[config.mk]
export PLATFORM = asap7
export DESIGN_NAME = uart_rx_8n1
export DESIGN_NICKNAME = d
export VERILOG_FILES = /design/src/rtl/uart_rx_8n1.sv
export SDC_FILE = /design/constraint.sdc
export NUM_CORES = 1
export LEC_CHECK = 0
export BUFFER_PORTS_ARGS = -buffer_cell BUFx2_ASAP7_75t_R
export CAP_MARGIN = 20
export CORE_UTILIZATION = 56
export CORNER = TC
export CTS_CLUSTER_DIAMETER = 5
export DETAILED_ROUTE_END_ITERATION = 10
export GPL_TIMING_DRIVEN = 0
export PLACE_DENSITY = 0.72
export SLEW_MARGIN = 20
export SYNTH_ARGS = -nofsm -noshare
export SYNTH_HDL_FRONTEND = slang
export SYNTH_SLANG_ARGS = --single-unit
[constraint.sdc]
# times in ps, capacitances in fF
create_clock -name clk -period 540 [get_ports clk]
set_input_delay 108 -clock clk [delete_from_list [all_inputs] [get_ports clk]]
set_output_delay 108 -clock clk [all_outputs]
set_load 3 [all_outputs]
[src/rtl/uart_rx_8n1.sv]
// 8N1 serial receiver, LSB first, mid-bit sampling.
// Bit timing comes from a clk-cycle counter; no divided clock.
module uart_rx_8n1 #(
  parameter int CLKS_PER_BIT = 5212,
  parameter int DATA_BITS    = 8
) (
  input  logic                 clk,
  input  logic                 rst_n,
  input  logic                 rx,
  output logic [DATA_BITS-1:0] data_out,
  output logic                 data_valid,
  output logic                 frame_err,
  output logic                 busy
);

  localparam int CW = $clog2(CLKS_PER_BIT);
  localparam int IW = $clog2(DATA_BITS + 1);
  localparam logic [CW-1:0] LAST = CW'(CLKS_PER_BIT - 1);
  localparam logic [CW-1:0] HALF = CW'(CLKS_PER_BIT / 2 - 1);
  localparam logic [IW-1:0] TOP  = IW'(DATA_BITS - 1);

  typedef enum logic [2:0] {
    IDLE,
    START,
    DATA,
    STOP,
    BRK
  } state_t;

  state_t               state, state_n;
  logic                 rx_m, rx_s;
  logic [CW-1:0]        cnt, cnt_n;
  logic [IW-1:0]        idx, idx_n;
  logic [DATA_BITS-1:0] shreg, shreg_n;
  logic [DATA_BITS-1:0] dout_n;
  logic                 valid_n, err_n;

  always_ff @(posedge clk) begin
    if (!rst_n) begin
      rx_m       <= 1'b1;
      rx_s       <= 1'b1;
      state      <= IDLE;
      cnt        <= '0;
      idx        <= '0;
      shreg      <= '0;
      data_out   <= '0;
      data_valid <= 1'b0;
      frame_err  <= 1'b0;
      busy       <= 1'b0;
    end else begin
      rx_m       <= rx;
      rx_s       <= rx_m;
      state      <= state_n;
      cnt        <= cnt_n;
      idx        <= idx_n;
      shreg      <= shreg_n;
      data_out   <= dout_n;
      data_valid <= valid_n;
      frame_err  <= err_n;
      busy       <= (state_n != IDLE);
    end
  end

  always_comb begin
    state_n = state;
    cnt_n   = (cnt == LAST) ? '0 : cnt + CW'(1);
    idx_n   = idx;
    shreg_n = shreg;
    dout_n  = data_out;
    valid_n = 1'b0;
    err_n   = 1'b0;
    unique case (state)
      IDLE: begin
        cnt_n = '0;
        if (!rx_s) state_n = START;
      end
      START: begin
        if (cnt == HALF) begin
          cnt_n   = '0;
          idx_n   = '0;
          state_n = rx_s ? IDLE : DATA;
        end
      end
      DATA: begin
        if (cnt == LAST) begin
          shreg_n = {rx_s, shreg[DATA_BITS-1:1]};
          idx_n   = idx + IW'(1);
          if (idx == TOP) state_n = STOP;
        end
      end
      STOP: begin
        if (cnt == LAST) begin
          if (rx_s) begin
            dout_n  = shreg;
            valid_n = 1'b1;
            state_n = IDLE;
          end else begin
            err_n   = 1'b1;
            state_n = BRK;
          end
        end
      end
      BRK: begin
        // a held-low line must go high before a new start is accepted
        cnt_n = '0;
        if (rx_s) state_n = IDLE;
      end
      default: begin
        cnt_n   = '0;
        state_n = IDLE;
      end
    endcase
  end

endmodule

==> impl_metrics.csv <==
group,metric,value,unit
yosys,syn-cell-area,28.29,sq um
global_route,gr-total-overflow,0,
placed_design,placed_cells_incl_taps,282,
sta,finalClockSkew,5.636,ps
clocking,cts.sink_count,41,
yosys,postSynthCellCount,217,
yosys,yosysWarnings,1,
detailed_routing,detail_route.iter0.violations,20,
setup_path,crit_type,"register to register",
global_route,grt.total_usage,7.584,%
final_layout,area_growth,10.93,%
power,combPwrFrac,3.2,%
sta,final_hold_viol_count,0,
yosys,synth_fp_nets,220,
flow_run,max_cap_violations,0,
clocking,cts_buffers,5,
min_path,hold_path.class,"register to register",
setup_path,critical_path.startpoint_type,"register",
sta,grt_setup_unrepaired,"false",
floorplanning,core,49.66,sq um
setup_path,worst_ep_arrival_time,354,ps
sta,report.final.slew_viol_count,0,
yosys,syn_area_per_cell,0.1303,sq um
yosys,synth.ff_latch_count,41,
clocking,clkLatencyLatePin,56,ps
yosys,library_cell_with_the_largest_summed_area_after_synthesis,"DFFHQNx1",
yosys,synth.top_cell.area_share,42.27,%
yosys,synth_sequential_area_ratio,42.27,%
floorplanning,initial_core_util,56.96,%
setup_path,cp-end-kind,"register",
yosys,commonest_cells_in_the_netlist,"DFFHQNx1 (41), INVx1 (33), NAND2x1 (27)",
detailed_routing,via_count,1887,
sta,timing_worst_slew_pin_value,60.71,ps
clocking,clock_tree_root_driver_cell,"BUFx2",
floorplanning,num_rows,26,
power,totalPowerFinal,139.3,uW
floorplanning,die_h,9.106,um
detailed_routing,post_drt_wl_per_cell,1.572,um
clocking,clock_tree.buffer_depth,2,
clocking,cts_hold_repair_buffers,0,
power,clock_network_power_share,32.3,%
yosys,yosys_most_used_dff,"DFFHQNx1",
final_layout,num-nets-final,240,
clocking,cts_tree,"done",
sta,maxClockFrequency,3.236,GHz
global_route,grt_first_pass_wirelength,787,um
detailed_routing,viasPerCell,6.507,
power,total_switching_power,35.49,uW
power,sequential_power_share,64.6,%
power,power_density,4439,mW/mm^2
sta,fin_tns_setup,0,ps
placed_design,final_weighted_congestion_in_routability_driven_placement,0.5355,
yosys,unique_cell_type_count_in_the_yosys_netlist,30,
placed_design,buffer_ports.inserted,13,
setup_path,r2r_setup_slack,231,ps
yosys,post_synth_main_area_contributors,"DFFHQNx1 (42%), NAND2x1 (8.4%), OA211x2 (7.8%)",
floorplanning,top_level_ports,14,
sta,maxSlewHeadroom,81.03,%
final_layout,layout.cells.non_filler,290,
final_layout,multi_input_comb_area,13.46,sq um
final_layout,sequential_cell_area,11.96,sq um
setup_path,worstPathRequired,585,ps
final_layout,antenna_cells,0,
clocking,cts_resized,0,
sta,setup_viol_count_final,0,
detailed_routing,firstDrtPassIters,3,
setup_path,crit_path_max_fanout,10,
global_route,grt_max_degree,15,
power,p_int,103.8,uW
outcome,run_status,"finished clean",
yosys,synthArstFlopShare,0,%
power,total_leakage_power,0.03079,uW
detailed_routing,antenna_violating_nets_post_route,0,
clocking,clkSlewWorstSetupHoldPaths,43,ps
final_layout,final.fill_count,281,
power,power.share.switching,25.48,%
clocking,clock_tree.htree_level_count,2,
placed_design,dp_hpwl,350.8,um
yosys,post-synth-top-count-cell,"DFFHQNx1",
detailed_routing,detail_route.drc_violations,0,
sta,holdWs,40.39,ps
floorplanning,die_width,9.106,um
power,power.ir.vdd_worst,1022,uV
floorplanning,fp.dieArea,82.92,sq um
sta,timing.final.crit_share,57.23,%
detailed_routing,totalWireLength,456,um
final_layout,fraction_of_final_layout_cells_sized_beyond_drive_strength_1,32.35,%
clocking,cts_setup_buffers,0,
global_route,grt_pass1_vias,1853,
sta,period_minus_slack,309.0,ps
power by group through the flow:
stage	clock, uW	sequential (uW)	combinational (uW)
5_1_grt	47.8	90.0	4.68
3_5_place_dp	0	94.1	4.41
2_1_floorplan	0	94.1	3.46
6_report	44.9	89.9	4.40
3_3_place_gp	0	94.1	4.37
4_1_cts	45.3	90.0	4.43
through the flow:
stage	utilization [%]	area, sq um	worst slack [ps]
detailed placement	61.92	30.75	236.7
finish	63.18	31.38	231.0
global route	63.18	31.38	222.1
CTS	63.18	31.38	231.4
global placement	61.92	30.75	238.6
floorplan	-	28.29	250.0
flip-flops by register name, indices dropped and copies added (netlist names):
signal	cells
frame_err	1
idx	4
shreg	8
cnt	13
state	3
busy	1
rx_s	1
rx_m	1
data_out	8
data_valid	1
cell type report:
class	instances	area share, %
clock buffers	5	1.162
well taps	52	4.833
multi-input cells	131	42.89
repair buffers	13	3.020
inverters	33	4.600
clock inverters	3	0.8364
flip-flops and latches	41	38.10
plain buffers	12	4.554
logic make-up after synthesis:
kind of cell / Yosys count / synth area share [%]
xor+xnor: 6 / 3.454
simple gates: 92 / 30.41
compound gates: 33 / 13.71
buf+inv: 45 / 10.15
flops: 41 / 42.27
metal layers:
metal  share of wire (%)  vias up  GRT usage [%]  wire [um]
M4                   7.2       17          2.724         33
M1                     -      777              -          -
M2                    39     1015          16.05        178
M6                     0        0              0          0
M5                   2.6        0          2.041         12
M7                     0        -              0          0
M3                    51       78          15.87        232
cell usage in the layout (no fill, tap or decap):
cell	count
AND2x2	11
AND2x4	1
AND3x1	14
AND4x1	6
AND5x1	4
AO211x2	1
AO21x1	3
AO221x1	1
AO32x1	3
AOI21x1	1
BUFx12f	1
BUFx2	22
BUFx3	2
BUFx4f	1
BUFx6f	4
DFFHQNx1	41
INVx1	33
INVx3	2
INVx6	1
NAND2x1	27
NOR2x1	4
NOR3x1	1
OA211x2	19
OA21x2	2
OAI21x1	3
OR2x2	5
OR3x1	10
OR4x1	3
OR5x1	6
XNOR2x1	1
XNOR2x2	2
XOR2x2	3
worst max-delay path: stages (launching register included):
cell	delay [ps]
DFFHQNx1	60
BUFx6f	24
OR3x1	30
OR4x1	48
OR4x1	44
BUFx6f	24
BUFx4f	25
NAND2x1	12
OA211x2	27
final timing paths:
kind                              from           to  depth (start not counted)
worst max register to register  cnt[3]  data_out[7]                          8
worst max-delay path            cnt[3]  data_out[7]                          8
worst min register to register    rx_m         rx_s                          1
worst min-delay path              rx_m         rx_s                          1
Note: power is estimated with default switching activity, not from simulation.
